## src/rtl/seven_seg_if.sv

```systemverilog
// seven_seg_if: digit/mask inputs and scanned display outputs of the seven-segment scanner.
interface seven_seg_if;
    logic        enable;
    logic [15:0] digits;
    logic [3:0]  blink_mask;
    logic [3:0]  dp_mask;
    logic [3:0]  nib;
    logic [3:0]  an;
    logic        dp_n;
    logic        frame_start;
    modport master (output enable, digits, blink_mask, dp_mask, input nib, an, dp_n, frame_start);
    modport slave (input enable, digits, blink_mask, dp_mask, output nib, an, dp_n, frame_start);
endinterface

```

## src/rtl/seven_seg_scanner.sv

```systemverilog
// seven_seg_scanner: time-multiplexed four-digit common-anode driver with blanking gap and blink mask.
module seven_seg_scanner #(
    parameter int DIV       = 50000,
    parameter int BLANK     = 500,
    parameter int BLINK_DIV = 60
) (
    input logic clk,
    input logic rst,
    seven_seg_if.slave bus
);
    localparam int CMAX = DIV > BLANK ? DIV : BLANK;
    localparam int CW = CMAX > 1 ? $clog2(CMAX) : 1;
    localparam int FW = BLINK_DIV > 1 ? $clog2(BLINK_DIV) : 1;
    localparam logic [CW-1:0] B_LAST = CW'(BLANK - 1);
    localparam logic [CW-1:0] D_LAST = CW'(DIV - 1);
    localparam logic [FW-1:0] F_LAST = FW'(BLINK_DIV - 1);
    typedef enum logic [1:0] {S_IDLE, S_BLANK, S_DRIVE} state_t;
    state_t state, state_d;
    logic [CW-1:0] cnt, cnt_d;
    logic [1:0] idx, idx_d;
    logic [15:0] snap, snap_d;
    logic [FW-1:0] fcnt, fcnt_d;
    logic phase, phase_d;
    logic [3:0] nib, nib_d, an, an_d;
    logic dp_n, dp_n_d, fs, fs_d;
    logic [1:0] nxt_idx;
    logic hide;
    assign nxt_idx = idx + 2'd1;
    assign hide = !phase && bus.blink_mask[idx];
    always_comb begin
        state_d = state;
        cnt_d = cnt;
        idx_d = idx;
        snap_d = snap;
        fcnt_d = fcnt;
        phase_d = phase;
        nib_d = nib;
        an_d = an;
        dp_n_d = dp_n;
        fs_d = 1'b0;
        if (!bus.enable) begin
            state_d = S_IDLE;
            cnt_d = '0;
            idx_d = 2'd0;
            fcnt_d = '0;
            phase_d = 1'b1;
            an_d = 4'hF;
            dp_n_d = 1'b1;
        end else begin
            case (state)
                S_IDLE: begin
                    state_d = S_BLANK;
                    cnt_d = '0;
                    idx_d = 2'd0;
                    snap_d = bus.digits;
                    nib_d = bus.digits[3:0];
                    fs_d = 1'b1;
                end
                S_BLANK: begin
                    cnt_d = cnt == B_LAST ? '0 : cnt + 1'b1;
                    if (cnt == B_LAST) begin
                        state_d = S_DRIVE;
                        an_d = hide ? 4'hF : ~(4'b0001 << idx);
                        dp_n_d = hide | ~bus.dp_mask[idx];
                    end
                end
                S_DRIVE: begin
                    cnt_d = cnt == D_LAST ? '0 : cnt + 1'b1;
                    if (cnt == D_LAST) begin
                        state_d = S_BLANK;
                        idx_d = nxt_idx;
                        an_d = 4'hF;
                        dp_n_d = 1'b1;
                        nib_d = snap[{nxt_idx, 2'b00} +: 4];
                        // Wrapping re-snapshots so each frame shows one coherent value.
                        if (idx == 2'd3) begin
                            snap_d = bus.digits;
                            nib_d = bus.digits[3:0];
                            fs_d = 1'b1;
                            fcnt_d = fcnt == F_LAST ? '0 : fcnt + 1'b1;
                            phase_d = fcnt == F_LAST ? ~phase : phase;
                        end
                    end
                end
                default: state_d = S_IDLE;
            endcase
        end
    end
    always_ff @(posedge clk) begin
        if (rst) begin
            state <= S_IDLE;
            cnt <= '0;
            idx <= 2'd0;
            snap <= 16'h0;
            fcnt <= '0;
            phase <= 1'b1;
            nib <= 4'h0;
            an <= 4'hF;
            dp_n <= 1'b1;
            fs <= 1'b0;
        end else begin
            state <= state_d;
            cnt <= cnt_d;
            idx <= idx_d;
            snap <= snap_d;
            fcnt <= fcnt_d;
            phase <= phase_d;
            nib <= nib_d;
            an <= an_d;
            dp_n <= dp_n_d;
            fs <= fs_d;
        end
    end
    assign bus.nib = nib;
    assign bus.an = an;
    assign bus.dp_n = dp_n;
    assign bus.frame_start = fs;
endmodule

```

## src/flat_wrapper.sv

```systemverilog
// flat-port wrapper written by rule: the top's interface ports become plain ports
module seven_seg_scanner_flat 
#(
    parameter int DIV       = 50000,
    parameter int BLANK     = 500,
    parameter int BLINK_DIV = 60
)
  (clk, rst, bus_enable, bus_digits, bus_blink_mask, bus_dp_mask, bus_nib, bus_an, bus_dp_n, bus_frame_start);
  seven_seg_if bus_i ();
  input logic clk;
  input logic rst;
  input wire logic [$bits(bus_i.enable)-1:0] bus_enable;
  input wire logic [$bits(bus_i.digits)-1:0] bus_digits;
  input wire logic [$bits(bus_i.blink_mask)-1:0] bus_blink_mask;
  input wire logic [$bits(bus_i.dp_mask)-1:0] bus_dp_mask;
  output wire logic [$bits(bus_i.nib)-1:0] bus_nib;
  output wire logic [$bits(bus_i.an)-1:0] bus_an;
  output wire logic [$bits(bus_i.dp_n)-1:0] bus_dp_n;
  output wire logic [$bits(bus_i.frame_start)-1:0] bus_frame_start;
  assign bus_i.enable = bus_enable;
  assign bus_i.digits = bus_digits;
  assign bus_i.blink_mask = bus_blink_mask;
  assign bus_i.dp_mask = bus_dp_mask;
  assign bus_nib = bus_i.nib;
  assign bus_an = bus_i.an;
  assign bus_dp_n = bus_i.dp_n;
  assign bus_frame_start = bus_i.frame_start;
  seven_seg_scanner #(.DIV(DIV), .BLANK(BLANK), .BLINK_DIV(BLINK_DIV)) u_core (.clk(clk), .rst(rst), .bus(bus_i));
endmodule
```

## config.mk

```make
export PLATFORM = asap7
export DESIGN_NAME = seven_seg_scanner_flat
export DESIGN_NICKNAME = d
export VERILOG_FILES = /design/src/rtl/seven_seg_if.sv /design/src/rtl/seven_seg_scanner.sv /design/src/flat_wrapper.sv
export SDC_FILE = /design/constraint.sdc
export NUM_CORES = 1
export LEC_CHECK = 0
export BUFFER_PORTS_ARGS = -buffer_cell BUFx4_ASAP7_75t_R
export CAP_MARGIN = 20
export CORE_ASPECT_RATIO = 0.8
export CORE_MARGIN = 1
export CORE_UTILIZATION = 56
export CORNER = WC
export CTS_BUF_LIST = BUFx8_ASAP7_75t_R
export CTS_CLUSTER_SIZE = 20
export DETAILED_ROUTE_END_ITERATION = 10
export GPL_ROUTABILITY_DRIVEN = 0
export GPL_TIMING_DRIVEN = 0
export PLACE_DENSITY = 0.79
export RECOVER_POWER = 50
export SLEW_MARGIN = 30
export SYNTH_ARGS = -nofsm -noshare
export SYNTH_HDL_FRONTEND = slang
export SYNTH_SLANG_ARGS = --single-unit
```

## constraint.sdc

```tcl
# times in ps, capacitances in fF
create_clock -name clk -period 690 [get_ports clk]
set_clock_uncertainty 5 [all_clocks]
set_input_delay 69 -clock clk [delete_from_list [all_inputs] [get_ports clk]]
set_output_delay 69 -clock clk [all_outputs]
set_load 2 [all_outputs]
```

## asap7_excerpts/config.mk

```make
# Excerpt of asap7/config.mk
# The design's config.mk overrides what is set with ?=.
export DONT_USE_CELLS          = *x1p*_ASAP7* *xp*_ASAP7*
export DONT_USE_CELLS          += SDF* ICG*
export IO_PLACER_H             ?= M4
export IO_PLACER_V             ?= M5
export MIN_ROUTING_LAYER       ?= M2
export MIN_CLK_ROUTING_LAYER   ?= M4
export MAX_ROUTING_LAYER       ?= M7
```

## asap7_excerpts/tech.lef

```lef
# Excerpt of asap7/lef/asap7_tech_1x_201209.lef
LAYER M2
  TYPE ROUTING ;
  DIRECTION HORIZONTAL ;
  WIDTH 0.018 ;
  PITCH 0.045 0.036 ;
END M2
LAYER M3
  TYPE ROUTING ;
  DIRECTION VERTICAL ;
  PITCH 0.036 ;
  WIDTH 0.018 ;
END M3
LAYER M4
  TYPE ROUTING ;
  DIRECTION HORIZONTAL ;
  PITCH 0.048 ;
  WIDTH 0.024 ;
END M4
LAYER M5
  TYPE ROUTING ;
  DIRECTION VERTICAL ;
  PITCH 0.048 ;
  WIDTH 0.024 ;
END M5
LAYER M6
  TYPE ROUTING ;
  DIRECTION HORIZONTAL ;
  PITCH 0.064 ;
  WIDTH 0.032 ;
END M6
LAYER M7
  TYPE ROUTING ;
  DIRECTION VERTICAL ;
  PITCH 0.064 ;
  WIDTH 0.032 ;
  TYPE ROUTING ;
  DIRECTION VERTICAL ;
END M7
# Excerpt of asap7/lef/asap7sc7p5t_28_R_1x_220121a.lef
SITE asap7sc7p5t
  CLASS CORE ;
  SIZE 0.054 BY 0.270 ;
END asap7sc7p5t
```

## asap7_excerpts/setRC.tcl

```tcl
# Excerpt of asap7/setRC.tcl
# Resistance in kohm and capacitance in fF, per um of wire. Final timing uses extracted values instead.
set_layer_rc -layer M2 -resistance 4.62311E-02 -capacitance 1.84542E-01
set_layer_rc -layer M3 -resistance 3.63251E-02 -capacitance 1.53955E-01
set_layer_rc -layer M4 -resistance 2.03083E-02 -capacitance 1.89434E-01
set_layer_rc -layer M5 -resistance 1.93005E-02 -capacitance 1.71593E-01
set_layer_rc -layer M6 -resistance 1.18619E-02 -capacitance 1.76146E-01
set_layer_rc -layer M7 -resistance 1.25311E-02 -capacitance 1.47030E-01
set_wire_rc -signal -resistance 3.23151E-02 -capacitance 1.73323E-01
set_wire_rc -clock -resistance 5.13971E-02 -capacitance 1.44549E-01
```

## asap7_excerpts/cells.lib

```liberty
/* Parts of the Liberty data used for synthesis and timing (excerpt, values as in the source).
   Cells: for some kinds of gate, the type with the most total area after synthesis of the first
   run. Some cells of the worst setup path after synthesis of the first run are included. Some of
   that path's arcs have their delay table, with only the index points near the path's slews and
   loads. All files have the units and conditions of the first. Other cells, attributes and tables
   are omitted. */
/* asap7/lib/NLDM/asap7sc7p5t_AO_RVT_SS_nldm_211120.lib.gz */
library (asap7sc7p5t_AO_RVT_SS_nldm_211120) {
  delay_model : table_lookup;
  capacitive_load_unit (1,ff);
  leakage_power_unit : "1pW";
  time_unit : "1ps";
  voltage_unit : "1V";
  nom_temperature : 100;
  nom_voltage : 0.63;
  operating_conditions (PVT_0P63V_100C) {
    process : 1;
    temperature : 100;
    voltage : 0.63;
  }
  cell (AO21x1_ASAP7_75t_R) {
    area : 0.08748;
    leakage_power () {
      value : 1595.57;
    }
    pin (Y) {
      direction : output;
      function : "(A1 * A2) + (B)";
    }
    pin (A1) {
      direction : input;
      capacitance : 0.514506;
      rise_capacitance : 0.514506;
      fall_capacitance : 0.50706;
    }
    pin (A2) {
      direction : input;
      capacitance : 0.528252;
      rise_capacitance : 0.528014;
      fall_capacitance : 0.528252;
    }
    pin (B) {
      direction : input;
      capacitance : 0.529141;
      rise_capacitance : 0.525341;
      fall_capacitance : 0.529141;
    }
  }
}
/* asap7/lib/NLDM/asap7sc7p5t_INVBUF_RVT_SS_nldm_220122.lib.gz */
library (asap7sc7p5t_INVBUF_RVT_SS_nldm_211120) {
  lu_table_template (delay_template_7x7_x1) {
    variable_1 : input_net_transition;
    variable_2 : total_output_net_capacitance;
  }
  cell (BUFx3_ASAP7_75t_R) {
    area : 0.08748;
    pin (Y) {
      direction : output;
      function : "A";
      timing () {
        related_pin : "A";
        timing_sense : positive_unate;
        timing_type : combinational;
        cell_rise (delay_template_7x7_x1) {
          index_1 ("5, 10, 20");
          index_2 ("1.44, 2.88");
          values ( \
            "21.6123, 25.3873", \
            "23.3848, 27.1437", \
            "27.1431, 30.8771" \
          );
        }
      }
    }
    pin (A) {
      direction : input;
      capacitance : 0.587707;
      rise_capacitance : 0.587656;
      fall_capacitance : 0.587707;
    }
  }
  cell (INVx1_ASAP7_75t_R) {
    area : 0.04374;
    leakage_power () {
      value : 707.158;
    }
    pin (Y) {
      direction : output;
      function : "!A";
    }
    pin (A) {
      direction : input;
      capacitance : 0.578766;
      rise_capacitance : 0.578766;
      fall_capacitance : 0.578112;
    }
  }
}
/* asap7/lib/NLDM/asap7sc7p5t_OA_RVT_SS_nldm_211120.lib.gz */
library (asap7sc7p5t_OA_RVT_SS_nldm_211120) {
  lu_table_template (delay_template_7x7_x1) {
    variable_1 : input_net_transition;
    variable_2 : total_output_net_capacitance;
  }
  cell (OA211x2_ASAP7_75t_R) {
    area : 0.11664;
    leakage_power () {
      value : 2244.72;
    }
    pin (Y) {
      direction : output;
      function : "(A1 * B * C) + (A2 * B * C)";
    }
    pin (A1) {
      direction : input;
      capacitance : 0.452518;
      rise_capacitance : 0.450054;
      fall_capacitance : 0.452518;
    }
    pin (A2) {
      direction : input;
      capacitance : 0.481403;
      rise_capacitance : 0.481403;
      fall_capacitance : 0.480953;
    }
    pin (B) {
      direction : input;
      capacitance : 0.364942;
      rise_capacitance : 0.364942;
      fall_capacitance : 0.359935;
    }
    pin (C) {
      direction : input;
      capacitance : 0.375156;
      rise_capacitance : 0.375156;
      fall_capacitance : 0.368269;
    }
  }
  cell (OAI21x1_ASAP7_75t_R) {
    area : 0.11664;
    pin (Y) {
      direction : output;
      function : "(!A1 * !A2) + (!B)";
      timing () {
        related_pin : "A1";
        timing_sense : negative_unate;
        timing_type : combinational;
        cell_rise (delay_template_7x7_x1) {
          index_1 ("10, 20");
          index_2 ("2.88, 5.76, 11.52, 23.04");
          values ( \
            "30.4519, 48.7132, 85.1922, 158.079", \
            "33.5061, 51.8059, 88.3018, 161.168" \
          );
        }
      }
    }
    pin (A1) {
      direction : input;
      capacitance : 1.02824;
      rise_capacitance : 1.02824;
      fall_capacitance : 1.01848;
    }
    pin (A2) {
      direction : input;
      capacitance : 0.874367;
      rise_capacitance : 0.874367;
      fall_capacitance : 0.872499;
    }
    pin (B) {
      direction : input;
      capacitance : 1.16756;
      rise_capacitance : 1.16664;
      fall_capacitance : 1.16756;
    }
  }
}
/* asap7/lib/NLDM/asap7sc7p5t_SEQ_RVT_SS_nldm_220123.lib */
library (asap7sc7p5t_SEQ_RVT_SS_nldm_220123) {
  lu_table_template (delay_template_7x7) {
    variable_1 : input_net_transition;
    variable_2 : total_output_net_capacitance;
  }
  cell (DFFHQNx1_ASAP7_75t_R) {
    area : 0.2916;
    leakage_power () {
      value : 3148.24;
    }
    pin (QN) {
      direction : output;
      function : "IQN";
      timing () {
        related_pin : "CLK";
        timing_sense : non_unate;
        timing_type : rising_edge;
        cell_fall (delay_template_7x7) {
          index_1 ("5, 10, 20");
          index_2 ("2.88, 5.76");
          values ( \
            "90.3294, 109.369", \
            "92.1511, 111.196", \
            "95.7604, 114.813" \
          );
        }
      }
    }
    pin (CLK) {
      direction : input;
      capacitance : 0.446638;
      rise_capacitance : 0.446567;
      fall_capacitance : 0.446638;
    }
    pin (D) {
      direction : input;
      capacitance : 0.524726;
      rise_capacitance : 0.524726;
      fall_capacitance : 0.518657;
    }
    ff (IQN,IQNN) {
      clocked_on : "CLK";
      next_state : "!D";
    }
  }
}
/* asap7/lib/NLDM/asap7sc7p5t_SIMPLE_RVT_SS_nldm_211120.lib.gz */
library (asap7sc7p5t_SIMPLE_RVT_SS_nldm_211120) {
  lu_table_template (delay_template_7x7_x1) {
    variable_1 : input_net_transition;
    variable_2 : total_output_net_capacitance;
  }
  cell (NAND2x1_ASAP7_75t_R) {
    area : 0.08748;
    leakage_power () {
      value : 1019.9;
    }
    pin (Y) {
      direction : output;
      function : "(!A) + (!B)";
    }
    pin (A) {
      direction : input;
      capacitance : 0.924899;
      rise_capacitance : 0.924899;
      fall_capacitance : 0.89242;
    }
    pin (B) {
      direction : input;
      capacitance : 0.924444;
      rise_capacitance : 0.924352;
      fall_capacitance : 0.924444;
    }
  }
  cell (OR5x1_ASAP7_75t_R) {
    area : 0.11664;
    pin (Y) {
      direction : output;
      function : "(A) + (B) + (C) + (D) + (E)";
      timing () {
        related_pin : "E";
        timing_sense : positive_unate;
        timing_type : combinational;
        cell_fall (delay_template_7x7_x1) {
          index_1 ("40, 80");
          index_2 ("0.72, 1.44, 2.88");
          values ( \
            "76.7967, 83.8743, 95.0801", \
            "81.9727, 89.0235, 100.183" \
          );
        }
      }
    }
    pin (A) {
      direction : input;
      capacitance : 0.483058;
      rise_capacitance : 0.483058;
      fall_capacitance : 0.480976;
    }
    pin (B) {
      direction : input;
      capacitance : 0.434739;
      rise_capacitance : 0.428503;
      fall_capacitance : 0.434739;
    }
    pin (C) {
      direction : input;
      capacitance : 0.433194;
      rise_capacitance : 0.425076;
      fall_capacitance : 0.433194;
    }
    pin (D) {
      direction : input;
      capacitance : 0.434474;
      rise_capacitance : 0.424912;
      fall_capacitance : 0.434474;
    }
    pin (E) {
      direction : input;
      capacitance : 0.47167;
      rise_capacitance : 0.461119;
      fall_capacitance : 0.47167;
    }
  }
}
```

# Cells and area after synthesis of the first run, for the excerpt's cell types
[synth_cells_by_type] lib_cell="DFFHQNx1" count=49 total_area_um2=14.288
[synth_cells_by_type] lib_cell="AO21x1" count=26 total_area_um2=2.274
[synth_cells_by_type] lib_cell="OA211x2" count=19 total_area_um2=2.216
[synth_cells_by_type] lib_cell="NAND2x1" count=23 total_area_um2=2.012
[synth_cells_by_type] lib_cell="INVx1" count=45 total_area_um2=1.968
[synth_cells_by_type] lib_cell="OAI21x1" count=11 total_area_um2=1.283
[synth_cells_by_type] lib_cell="BUFx3" count=10 total_area_um2=0.875
[synth_cells_by_type] lib_cell="OR5x1" count=5 total_area_um2=0.583
[synth_cells_by_type] lib_cell="types not in the excerpt (21)" count=140 total_area_um2=15.003
[synth_cells_by_type] lib_cell="all cells" count=328 total_area_um2=40.503

# Worst setup path after synthesis of the first run, arc by arc
# OpenSTA, ideal clock, no wires.
[synth_path_start] path_type="reg2reg" launch_clock_arrival_ps=0.0
[synth_path_arcs] lib_cell="DFFHQNx1" pins="CLK -> QN" edges="rise -> fall" input_slew_ps=0.0 load_cap_fF=3.88 arc_delay_ps=95.1 out_arrival_ps=95.1
[synth_path_arcs] lib_cell="OR4x1" pins="A -> Y" edges="fall -> fall" input_slew_ps=64.2 load_cap_fF=2.50 arc_delay_ps=77.2 out_arrival_ps=172.4
[synth_path_arcs] lib_cell="OR5x1" pins="E -> Y" edges="fall -> fall" input_slew_ps=41.2 load_cap_fF=1.12 arc_delay_ps=80.9 out_arrival_ps=253.2
[synth_path_arcs] lib_cell="BUFx6f" pins="A -> Y" edges="fall -> fall" input_slew_ps=31.0 load_cap_fF=6.79 arc_delay_ps=37.0 out_arrival_ps=290.2
[synth_path_arcs] lib_cell="OAI21x1" pins="A1 -> Y" edges="fall -> rise" input_slew_ps=19.0 load_cap_fF=6.59 arc_delay_ps=56.8 out_arrival_ps=346.9
[synth_path_arcs] lib_cell="BUFx6f" pins="A -> Y" edges="rise -> rise" input_slew_ps=104.3 load_cap_fF=6.91 arc_delay_ps=51.4 out_arrival_ps=398.3
[synth_path_arcs] lib_cell="AO21x1" pins="A1 -> Y" edges="rise -> rise" input_slew_ps=25.7 load_cap_fF=0.36 arc_delay_ps=26.9 out_arrival_ps=425.2
[synth_path_arcs] lib_cell="OA211x2" pins="B -> Y" edges="rise -> rise" input_slew_ps=13.5 load_cap_fF=0.59 arc_delay_ps=37.3 out_arrival_ps=462.5
[synth_path_arcs] lib_cell="BUFx3" pins="A -> Y" edges="rise -> rise" input_slew_ps=16.7 load_cap_fF=0.52 arc_delay_ps=23.5 out_arrival_ps=486.0
[synth_capture] t_arrival_ps=486.0 required_time_ps=657.7 setup_slack_ps=171.7

==> results summary, run 1 <==
Summed over all instances, the cell type with the most area after synthesis is DFFHQNx1_ASAP7_75t_R. The required arrival time at the worst endpoint is 737 ps. The relative area change from synthesis to final layout came out at 15.7%.

The final standard cell area without fillers came out at 46.9 µm². The tightest min-delay check is of the input pin to flip-flop type. The worst setup path is captured at a flip-flop. The cts-stage hold buffer count is 0.

The detailed-route via count came out at 2951. The initial utilization of the core area, before any placement, comes to 0.588. The final setup violation count is 0.

After clock tree synthesis, the clock-pin slew on the worst setup and hold paths is 27 ps. The number of hold violations in the final report was 0. The total negative slack for setup checks came out at 0 ps. The path type of the worst setup path is flip-flop to flip-flop. CTS placed an instance of BUFx8_ASAP7_75t_R at the clock tree root. The measured slew at the worst slew-check pin is 138 ps. In the detailed route, the total length drawn on M4 is 56 µm. Dividing the detail-routed via count by the number of cells gives 6.94. The number of clock sinks seen by CTS is 49.

Summing every instance area after synthesis gives 40.5 µm². The clock passes through at most 2 buffers. The net count after synthesis came out at 355. The area of the core is 68.9 µm².

The total overflow left after global routing is 0. The H-tree generated during clock tree synthesis spans 2 levels. Detailed placement finished with a half-perimeter wire length of 558 µm. The number of buffers inserted by port buffering is 35. Entering global routing, the biggest net connects 15 pins. In this run, distinct cell masters in the synthesized netlist total 29. Synthesis produced a netlist whose cell count is 328.

The total detailed-routing wirelength came out at 730 µm. The die extent in y is 9.61 µm. The overall power of the completed layout is 136 µW. The wire length per cell after detailed routing came out at 1.72 µm. The worst-path maximum fanout is 10. Setup repair after global routing left no endpoint under its margin. The worst-case IR drop observed on VDD is 1.04 mV.

For the worst flop-to-flop path, the logic depth is 8. The number of antenna diodes is 0. The clock latency on the worst-skew pair came out at 69 ps. TritonCTS built the clock tree. Of the post-synthesis cell area, the dominant cell type holds 0.353. The startpoint class of the critical path is a flip-flop. The number of synthesized register bits came out at 49. The total routing usage reported by global routing came out at 0.0839.

The iteration-0 DRC count of the detailed router came out at 60. Summed over all nets, wire length on M3 after detailed routing comes to 330 µm. Timing would allow up to 1.74 GHz. In this run the tightest slew margin relative to its limit is 0.568. The post-route clock period utilization came out at 0.833. After layout, the minimum clock period comes to 574 ps. The share of synthesized area occupied by flip-flops and latches is 0.353. The worst path arrival time is 622 ps. The post-cts gate resize count came out at 0. The analysis attributes to cell leakage a power of 597 nW.

Dividing total power by cell area gives a power density of 2890 nW/µm². The hold path depth is 3. The max-slew violation count is 0.

The die outline area came out at 111 µm². The number of global-route vias before repair came to 2775. At the end of the flow, the number of nets in the layout was 397.

The number of standard-cell rows in the floorplan came out at 27. The remaining routing DRC violations came out at 0. The number of fillers in the final layout is 384.

For this run, the number of Yosys warnings is 1. The first global-routing pass estimated 1210 µm of wire. The number of search-and-repair iterations in the first detailed-routing pass came out at 4. Once detail routing completed, the nets flagged for antenna violations numbered 0.

The wire length the detailed router placed on M2 came out at 316 µm. The mean area per synthesized cell is 0.123 µm². The post-place instance area is 45.7 µm².

The CTS buffer count came out at 5. The worst hold slack after final layout came out at 53.0 ps. The post-CTS setup repair buffer count came out at 0. After synthesis, the cell types taking the most area are DFFHQNx1_ASAP7_75t_R 35%, AO21x1_ASAP7_75t_R 5.6%, OA211x2_ASAP7_75t_R 5.5%. The die width came out at 11.5 µm. The number of violations of the max-capacitance limit came out at 0. Of the cells placed in the final design, the portion with a size suffix greater than 1 is 0.377.

The run finished with clean final reports. The total I/O pin count came out at 37.
## cell type report
class / count / area [µm²] / area share
multi-input combinational: 205 / 21.8 / 0.465
buffer: 29 / 2.41 / 0.0513
clock buffer: 7 / 1.22 / 0.0261
sequential: 49 / 14.3 / 0.305
timing repair buffer: 35 / 3.57 / 0.0762
clock inverter: 1 / 0.0583 / 0.00124
tap: 54 / 1.57 / 0.0336
inverter: 45 / 1.97 / 0.0420
## synthesized netlist by cell type (all sizes together)
library cell,count
AO31,5
NAND2,23
AOI211,3
AO221,3
OA211,19
AOI21,4
AND5,2
NOR3,3
AOI221,1
INV,45
OR3,18
AO21,26
DFFHQN,49
AO22,4
AOI22,2
OR2,14
AND2,15
OA21,11
NOR2,2
OR5,5
OR4,11
OAI21,11
NAND3,2
XOR2,4
AND3,11
BUF,29
AND4,6
## cell usage in the layout (no fill, tap or decap), types with 4 or more instances in the layout
cell / instances
DFFHQNx1_ASAP7_75t_R: 49
INVx1_ASAP7_75t_R: 45
BUFx4_ASAP7_75t_R: 35
AO21x1_ASAP7_75t_R: 26
NAND2x1_ASAP7_75t_R: 23
OA211x2_ASAP7_75t_R: 19
OR3x1_ASAP7_75t_R: 18
BUFx2_ASAP7_75t_R: 17
AND2x2_ASAP7_75t_R: 15
OR2x2_ASAP7_75t_R: 14
OR4x1_ASAP7_75t_R: 11
OAI21x1_ASAP7_75t_R: 11
AND3x1_ASAP7_75t_R: 11
OA21x2_ASAP7_75t_R: 11
BUFx3_ASAP7_75t_R: 10
BUFx8_ASAP7_75t_R: 7
AND4x1_ASAP7_75t_R: 6
OR5x1_ASAP7_75t_R: 5
AO31x2_ASAP7_75t_R: 5
AO22x1_ASAP7_75t_R: 4
XOR2x2_ASAP7_75t_R: 4
AOI21x1_ASAP7_75t_R: 4
## per-stage QoR
| step | utilization | setup WS [ps] | cells |
|---|---|---|---|
| 2_1_floorplan | - | 172 | 328 |
| 3_3_place_gp | 0.663 | 133 | 417 |
| 3_5_place_dp | 0.663 | 134 | 417 |
| 4_1_cts | 0.681 | 135 | 425 |
| 5_1_grt | 0.680 | 98.8 | 425 |
| 6_report | 0.680 | 116 | 425 |
## metal layers
layer  up-vias  part of all wire  GRT usage
M3         138              0.45      0.157
M2        1570              0.43      0.201
M5           0             0.037     0.0259
M4          31             0.077     0.0230
M7           -                 0          0
M1        1212                 -          -
M6           0                 0          0
## registers in the layout, indices dropped and copies added, names as in the netlist
signal,count
u_core.cnt,16
u_core.snap,12
u_core.fcnt,6
u_core.bus.an,4
u_core.bus.nib,4
u_core.idx,2
u_core.state,2
u_core.bus.dp_n,1
u_core.bus.frame_start,1
u_core.phase,1
## cell families (layout without fill, tap and decap cells)
kind of cell / count (synthesis) / after routing / synth area share
buffers and inverters: 74 / 117 / 0.110
XOR/XNOR: 4 / 4 / 0.0158
AND/OR/NAND/NOR: 112 / 112 / 0.262
flip-flops: 49 / 49 / 0.353
AO/OA/AOI/OAI: 89 / 89 / 0.260
## critical path, cell delays in order, from the launching register on
cell	delay, ps
DFFHQNx1_ASAP7_75t_R	107
OR4x1_ASAP7_75t_R	83
OR5x1_ASAP7_75t_R	76
BUFx2_ASAP7_75t_R	53
OAI21x1_ASAP7_75t_R	79
BUFx6f_ASAP7_75t_R	59
AO21x1_ASAP7_75t_R	30
OA211x2_ASAP7_75t_R	38
BUFx3_ASAP7_75t_R	24
## worst paths after layout
path	from	endpoint	slack, ps
max	u_core.cnt[0]	u_core.snap[9]	116
min	rst	u_core.bus.nib[2]	53
max reg2reg	u_core.cnt[0]	u_core.snap[9]	116
min reg2reg	u_core.cnt[9]	u_core.cnt[9]	97
## where the power goes
part           internal (mW)  switching (mW)
Clock                 0.0272          0.0211
Sequential            0.0683        0.000883
Combinational         0.0106         0.00681
Total                  0.106          0.0288
No activity file was read; power rests on OpenSTA's default activity.
==> run 2, diff against run 1 <==
--- a/config.mk
+++ b/config.mk
@@ -5,6 +5,7 @@
 export SDC_FILE = /design/constraint.sdc
 export NUM_CORES = 1
 export LEC_CHECK = 0
+export ABC_AREA = 1
 export BUFFER_PORTS_ARGS = -buffer_cell BUFx4_ASAP7_75t_R
 export CAP_MARGIN = 20
 export CORE_ASPECT_RATIO = 0.8
@@ -16,7 +17,7 @@
 export DETAILED_ROUTE_END_ITERATION = 10
 export GPL_ROUTABILITY_DRIVEN = 0
 export GPL_TIMING_DRIVEN = 0
-export PLACE_DENSITY = 0.79
+export PLACE_DENSITY = 0.78
 export RECOVER_POWER = 50
 export SLEW_MARGIN = 30
 export SYNTH_ARGS = -nofsm -noshare
==> constraint.sdc (replaced) <==
# times in ps, capacitances in fF
create_clock -name clk -period 580 [get_ports clk]
set_clock_uncertainty 5 [all_clocks]
set_input_delay 58 -clock clk [delete_from_list [all_inputs] [get_ports clk]]
set_output_delay 58 -clock clk [all_outputs]
set_load 2 [all_outputs]
==> run 2 against run 1 <==
  * Combinational power grew 12%
  * Power grew 14%
  * Highest routed layer unchanged
  * Fmax grew 17%
  * Clock power grew 8.1%
  * Largest power group unchanged
  * Sequential share of layout area shrank 3.5 points
  * First-iteration DRC count shrank 23%
  * Global-route usage shrank 0.23 points
==> results summary, run 2 <==
The first-pass GRT wire length came out at 1310 µm (+8.1%). The number of instances in the synthesized netlist is 359 (+9.5%). The measured slew at the worst slew-check pin came out at 141 ps (+2.77 ps). The HPWL after detailed placement is 619 µm (+11%).

The CTS buffer count came out at 5 (unchanged). The die width is 12.3 µm (+6.6%). The total I/O pin count is 37 (unchanged). The net count after synthesis is 386 (+8.7%). The post-cts gate resize count is 0 (unchanged). The share of synthesized area occupied by flip-flops and latches is 0.302 (-0.0505). From synthesis to final layout, the design area changed by 11.8%. The post-CTS setup repair buffer count came out at 0 (unchanged). The iteration-0 DRC count of the detailed router was 46 (-23%). The final standard cell area without fillers is 52.9 µm² (+13%).

The fmax came out at 2.04 GHz (+17%). The mean area per synthesized cell is 0.132 µm² (+6.6%). The most common cell in the synthesized netlist is INVx1_ASAP7_75t_R. The number of standard-cell rows in the floorplan is 30 (+11%). The total number of H-tree levels was 2 (unchanged). The worst-path maximum fanout was 9 (-1). Setup repair after global routing left no endpoint under its margin. The number of violations of the max-capacitance limit is 0 (unchanged). The top-area cell type share of the netlist area is 0.302 (-0.0505). The mapped cell area came out at 47.3 µm² (+17%). The count of unique library cells instantiated by Yosys came out at 35 (+21%). The flip-flop count of the largest register, all copies and words added is 16 (unchanged). The number of antenna diodes is 0 (unchanged). The number of global-route vias before repair came out at 2931 (+5.6%). The final net count came out at 428 (+7.8%). The core occupancy in the finished layout is 0.640 (-0.0407). The largest registers in the layout are u_core.cnt x16, u_core.snap x12, u_core.fcnt x6. The share of layout cells above drive strength 1 came out at 0.287 (-0.0906). The number of warning messages in the yosys log came out at 1 (unchanged). The remaining routing DRC violations came to 0 (unchanged). The area of the core came out at 82.7 µm² (+20%). The final setup violation count came out at 0 (unchanged). The type of destination of the critical path is a flip-flop.

The tree is rooted in a BUFx8_ASAP7_75t_R. Ranked by flip-flop count, first place goes to u_core.cnt. The clock tree buffer depth is 2 (unchanged). The number of search-and-repair iterations in the first detailed-routing pass came out at 2 (-2). The largest total area in the synthesized netlist belongs to DFFHQNx1_ASAP7_75t_R. The remaining antenna violation count after routing was 0 (unchanged). The clock edge transition at the registers on the reported setup and hold paths came to 26 ps (about the same). The number of synthesized register bits is 49 (unchanged). The placed instance count came out at 454 (+8.9%).

The post-route clock period utilization came out at 0.847 (+0.0146). The leakage power summed over all cells is 631 nW (+5.8%). The number of hold violations in the final report came to 0 (unchanged).

TritonCTS built the clock tree. The worst path arrival time came out at 538 ps (-84 ps). The largest net degree at the start of global routing was 14 (-1). Sorting the synthesized cells by area gives the leading types as DFFHQNx1_ASAP7_75t_R 30%, NAND3x1_ASAP7_75t_R 7.1%, AOI21x1_ASAP7_75t_R 5.9%. The fraction of synthesis flops using an asynchronous set or reset pin came to 0 (unchanged). The per-cell via count in the routed design is 6.51 (-6.3%). The post-place instance area came out at 52.6 µm² (+15%). The setup slack after layout was 88.7 ps (-26.9 ps). The non-filler instance count after layout is 461 (+8.5%). The setup path with the least slack is of type flip-flop to flip-flop. The cts-stage hold buffer count was 0 (unchanged).

The clock latency on the worst-skew pair came out at 70 ps (about the same). Ranked by instance count, the synthesized netlist is headed by 56 x INVx1_ASAP7_75t_R, 49 x DFFHQNx1_ASAP7_75t_R, 31 x NOR2x1_ASAP7_75t_R. The library cell used most frequently in the layout, excluding fill and tap cells, is INVx1_ASAP7_75t_R. The number of clock sinks seen by CTS came out at 49 (unchanged). The wire length per cell after detailed routing came out at 1.69 µm (-1.6%). The most used flip-flop cell after synthesis is DFFHQNx1_ASAP7_75t_R. The worst slew margin relative to its limit came to 0.560 (-0.00865). The die extent in y was 10.2 µm (+6.4%). The top cell types in the final layout, fill and taps aside, are 60 x INVx1_ASAP7_75t_R, 49 x DFFHQNx1_ASAP7_75t_R, 35 x BUFx4_ASAP7_75t_R. The die outline area came out at 125 µm² (+13%). The worst setup path is launched from a flip-flop. The total congestion overflow after global routing came out at 0 (unchanged). The setup slack at placement is 138 ps (+3.05 ps). The flow ran to the end, and the final reports show no timing, DRC or antenna violations. The class of the most critical hold timing path is input pin to flip-flop. The number of buffers inserted by port buffering came to 35 (unchanged). The starting density of the core came to 0.572 (-0.0162).

The total detailed-routing wirelength was 779 µm (+6.7%). The total routing usage reported by global routing came out at 0.0816 (-0.00231). The max-slew violation count came out at 0 (unchanged). The total negative slack for setup checks came to 0 ps (unchanged). The final period demand of the worst path is 491 ps (-83.1 ps). The ratio of total power to cell area is 2930 nW/µm² (+1.1%).

The detailed-route via count came out at 3000 (+1.7%). The required arrival time at the worst endpoint came out at 626 ps (-111 ps). The largest vdd supply drop came out at 1.66 mV (+61%).
run 2: cell count changes in the layout (fill, tap and decap cells not counted), moves of 15 or more:
cell                 before  now
NAND3x1_ASAP7_75t_R       2   22
OA211x2_ASAP7_75t_R      19    0
AO21x1_ASAP7_75t_R       26    6
AOI21x1_ASAP7_75t_R       4   24
NOR2x1_ASAP7_75t_R        2   34
INVx1_ASAP7_75t_R        45   60
run 2: cell families (layout without fill, tap and decap cells):
kind of cell,after synthesis,in the layout,share of synthesized area
DFF,49,49,0.302
xor gates and xnor gates,11,11,0.0376
AOI/OAI and AO/OA,88,88,0.224
and+or+nand+nor,136,136,0.341
buffers and inverters,75,117,0.0950
run 2: routing by layer:
metal	wire length, µm	share of wire	global-route usage	up-vias
M7	0	0	0	-
M6	0	0	0	0
M5	24	0.031	0.0234	0
M4	63	0.081	0.0198	27
M3	350	0.45	0.155	116
M2	341	0.44	0.199	1621
M1	-	-	-	1236
run 2: power by group:
part           internal, mW  total, mW  switching [mW]
sequential           0.0813     0.0823        0.000959
clock                0.0278     0.0523          0.0245
combinational       0.00899     0.0201          0.0106
total                 0.118      0.155          0.0361
run 2: final cells by class:
type	count	area (µm²)
Multi-Input combinational cell	235	28.0
Fill cell	453	29.8
Tap cell	60	1.75
Sequential cell	49	14.3
Timing Repair Buffer	35	3.57
Buffer	11	1.22
Inverter	64	2.93
Clock buffer	6	1.05
Clock inverter	1	0.0437
run 2: path summary, 6_finish.rpt:
| path | from | end | slack [ps] | cells after the start |
|---|---|---|---|---|
| min reg2reg | u_core.bus.nib[0] | u_core.bus.nib[0] | 81 | 1 |
| max | u_core.cnt[14] | u_core.cnt[11] | 89 | 9 |
| max reg2reg | u_core.cnt[14] | u_core.cnt[11] | 89 | 9 |
| min | rst | u_core.snap[12] | 7 | 2 |
run 2: critical path: stages, from the launching register on:
cell,delay (ps)
DFFHQNx1_ASAP7_75t_R,111
INVx1_ASAP7_75t_R,55
NAND2x2_ASAP7_75t_R,31
NOR2x2_ASAP7_75t_R,19
NAND2x1_ASAP7_75t_R,34
OAI21x1_ASAP7_75t_R,49
NAND2x1_ASAP7_75t_R,64
OAI21x1_ASAP7_75t_R,35
BUFx12f_ASAP7_75t_R,42
NOR3x2_ASAP7_75t_R,18
run 2: per-stage QoR:
| step | power (mW) | hold slack (ps) |
|---|---|---|
| after floorplan | 0.0990 | 69.7 |
| after global placement | 0.106 | 80.2 |
| after detailed placement | 0.106 | 80.6 |
| after CTS | 0.156 | 6.20 |
| after global routing | 0.158 | 5.19 |
| final | 0.155 | 6.89 |
==> run 3, diff against run 2 <==
==> constraint.sdc (replaced) <==
# times in ps, capacitances in fF
create_clock -name clk -period 490 [get_ports clk]
set_clock_uncertainty 5 [all_clocks]
set_input_delay 49 -clock clk [delete_from_list [all_inputs] [get_ports clk]]
set_output_delay 49 -clock clk [all_outputs]
set_load 2 [all_outputs]
==> run 3 against run 2 <==
  * Die area stayed put
  * Sequential share of layout area fell by 0.24 points
  * Flip-flop and latch count unchanged
  * Cell count increased by 0.22%
  * Cell area up 0.88%
  * Non-clock buffer count increased by 1
  * Combinational power is 21% higher
  * Via count about the same
==> results summary, run 3 (synthesis gave the netlist of run 2 again) <==
The die outline area is 125 µm² (unchanged). The ratio of total power to cell area came out at 3450 nW/µm² (+18%). The wire length per cell after detailed routing was 1.68 µm (-0.73%). The core occupancy in the finished layout came out at 0.645 (+0.00564). The clock latency on the worst-skew pair is 69 ps (about the same). The fmax came out at 2.21 GHz (+8.6%). The max-slew violation count came out at 0 (unchanged).

The wire length on M3 came out at 347 µm (-0.86%). The clock edge transition at the registers on the reported setup and hold paths is 26 ps (about the same). The largest net degree at the start of global routing is 14 (unchanged).

The final standard cell area without fillers is 53.3 µm² (+0.88%). The largest vdd supply drop came out at 1.94 mV (+17%). The relative area change from synthesis to final layout is 12.8%. The library cell used most frequently in the layout, excluding fill and tap cells, is INVx1_ASAP7_75t_R. The number of hold violations in the final report is 0 (unchanged). The flip-flop count of the largest register, all copies and words added came out at 16 (unchanged). STA classifies the critical path endpoint as a flip-flop. The total negative slack for setup checks is 0 ps (unchanged). The CTS buffer count is 5 (unchanged).

The final period demand of the worst path is 452 ps (-39.0 ps). The post-place instance area is 52.6 µm² (unchanged). The total congestion overflow after global routing is 0 (unchanged). The root buffer cell chosen for the clock tree is BUFx8_ASAP7_75t_R. The startpoint class of the critical path is a flip-flop. The flop-to-flop setup slack came out at 38 ps (-51 ps). The run finished with clean final reports. The startpoint of the worst-slack reg-to-reg timing path is u_core.cnt[14]. The setup slack after layout came out at 37.7 ps (-51.0 ps).

The worst path arrival time is 499 ps (-39 ps). The starting density of the core came to 0.572 (unchanged). The wire length the detailed router placed on M2 came out at 335 µm (-1.8%). The number of antenna diodes was 0 (unchanged).

The leakage power summed over all cells is 641 nW (+1.5%). The worst slew margin relative to its limit came to 0.559 (-0.000998). The remaining routing DRC violations was 0 (unchanged).

The per-cell via count in the routed design came out at 6.49 (-0.25%). The number of search-and-repair iterations in the first detailed-routing pass was 2 (unchanged). The die extent in y is 10.2 µm (unchanged). The number of violations of the max-capacitance limit is 0 (unchanged). The tightest min-delay check is of the input pin to flip-flop type. The required arrival time at the worst endpoint came out at 536 ps (-90 ps). The path type of the worst setup path is flip-flop to flip-flop.

The total routing usage reported by global routing came out at 0.0816 (unchanged). The worst-path maximum fanout came out at 9 (unchanged). In this run the critical register-to-register path is captured at u_core.cnt[11].

The total detailed-routing wirelength came out at 775 µm (-0.51%). The total number of H-tree levels is 2 (unchanged). The setup slack at placement is 47.5 ps (-90.0 ps).

The post-cts gate resize count was 0 (unchanged). The iteration-0 DRC count of the detailed router is 43 (-6.5%). The startpoint of the tightest hold check path is rst. The number of buffers inserted by port buffering came out at 35 (unchanged). The first-pass GRT wire length is 1310 µm (about the same). The share of layout cells above drive strength 1 is 0.296 (+0.00924).

u_core.cnt holds more flip-flops than any other register. The overall power of the completed layout came to 184 µW (+19%). The clock tree buffer depth came to 2 (unchanged). The cell count of the worst reg-to-reg path came out at 9 (unchanged).

The post-CTS setup repair buffer count came out at 0 (unchanged). The number of clock sinks seen by CTS came out at 49 (unchanged). The final net count came to 429 (+0.23%).

The post-route clock period utilization is 0.923 (+0.0760). The worst hold slack after final layout is 22.4 ps (+15.5 ps). TritonCTS built the clock tree. The detailed-route via count is 2999 (-0.033%).

The final setup violation count is 0 (unchanged). The top cell types in the final layout, fill and taps aside, are 60 x INVx1_ASAP7_75t_R, 49 x DFFHQNx1_ASAP7_75t_R, 35 x BUFx4_ASAP7_75t_R. The destination of the worst hold path is u_core.snap[12]. The number of global-route vias before repair came out at 2937 (+0.20%). The placed instance count came to 454 (unchanged).

The non-filler instance count after layout came to 462 (+0.22%). The M4 wire length is 67 µm (+6.3%). The hold path depth came out at 3 (+1).

The area of the core came out at 82.7 µm² (unchanged). The number of standard-cell rows in the floorplan came out at 30 (unchanged). The cts-stage hold buffer count is 1 (+1). The measured slew at the worst slew-check pin is 141 ps (+0.319 ps).

The largest registers in the layout are u_core.cnt x16, u_core.snap x12, u_core.fcnt x6. The HPWL after detailed placement is 619 µm (unchanged). Setup repair after global routing left no endpoint under its margin. The total I/O pin count came out at 37 (unchanged). The die width is 12.3 µm (unchanged). The remaining antenna violation count after routing is 0 (unchanged).
run 3: layout make-up:
cell class | instances | area (µm²)
Fill cell | 448 | 29.3
Multi-Input combinational cell | 235 | 28.2
Sequential cell | 49 | 14.3
Timing Repair Buffer | 36 | 3.65
Inverter | 64 | 2.96
Tap cell | 60 | 1.75
Buffer | 11 | 1.41
Clock buffer | 6 | 1.05
Clock inverter | 1 | 0.0437
run 3: per-layer routing:
| layer | part of all wire | global-route usage | up-vias |
|---|---|---|---|
| M1 | - | - | 1238 |
| M2 | 0.43 | 0.199 | 1611 |
| M3 | 0.45 | 0.155 | 123 |
| M4 | 0.086 | 0.0195 | 27 |
| M5 | 0.031 | 0.0234 | 0 |
| M6 | 0 | 0 | 0 |
| M7 | 0 | 0 | - |
run 3: worst max path at each step:
stage / from / cells after the start / end
4_1_cts: u_core.cnt[14] / 9 / u_core.cnt[11]
6_report: u_core.cnt[14] / 9 / u_core.cnt[11]
2_1_floorplan: u_core.cnt[14] / 9 / u_core.cnt[4]
5_1_grt: u_core.cnt[0] / 8 / u_core.fcnt[4]
3_5_place_dp: u_core.cnt[14] / 9 / u_core.cnt[11]
3_3_place_gp: u_core.cnt[14] / 9 / u_core.cnt[11]
run 3: critical path: stages, from the launching register on:
cell and delay, ps:
DFFHQNx1_ASAP7_75t_R 122, INVx4_ASAP7_75t_R 27, NAND2x1_ASAP7_75t_R 31, NOR2x2_ASAP7_75t_R 24, NAND2x2_ASAP7_75t_R 26, OAI21x1_ASAP7_75t_R 48, NAND2x2_ASAP7_75t_R 51, OAI21x1_ASAP7_75t_R 30
BUFx12f_ASAP7_75t_R 42, NOR3x2_ASAP7_75t_R 18
run 3: power by group:
part           internal (mW)  switching [mW]
clock network         0.0329          0.0290
registers             0.0962         0.00113
logic                 0.0112          0.0127
total                  0.140          0.0429
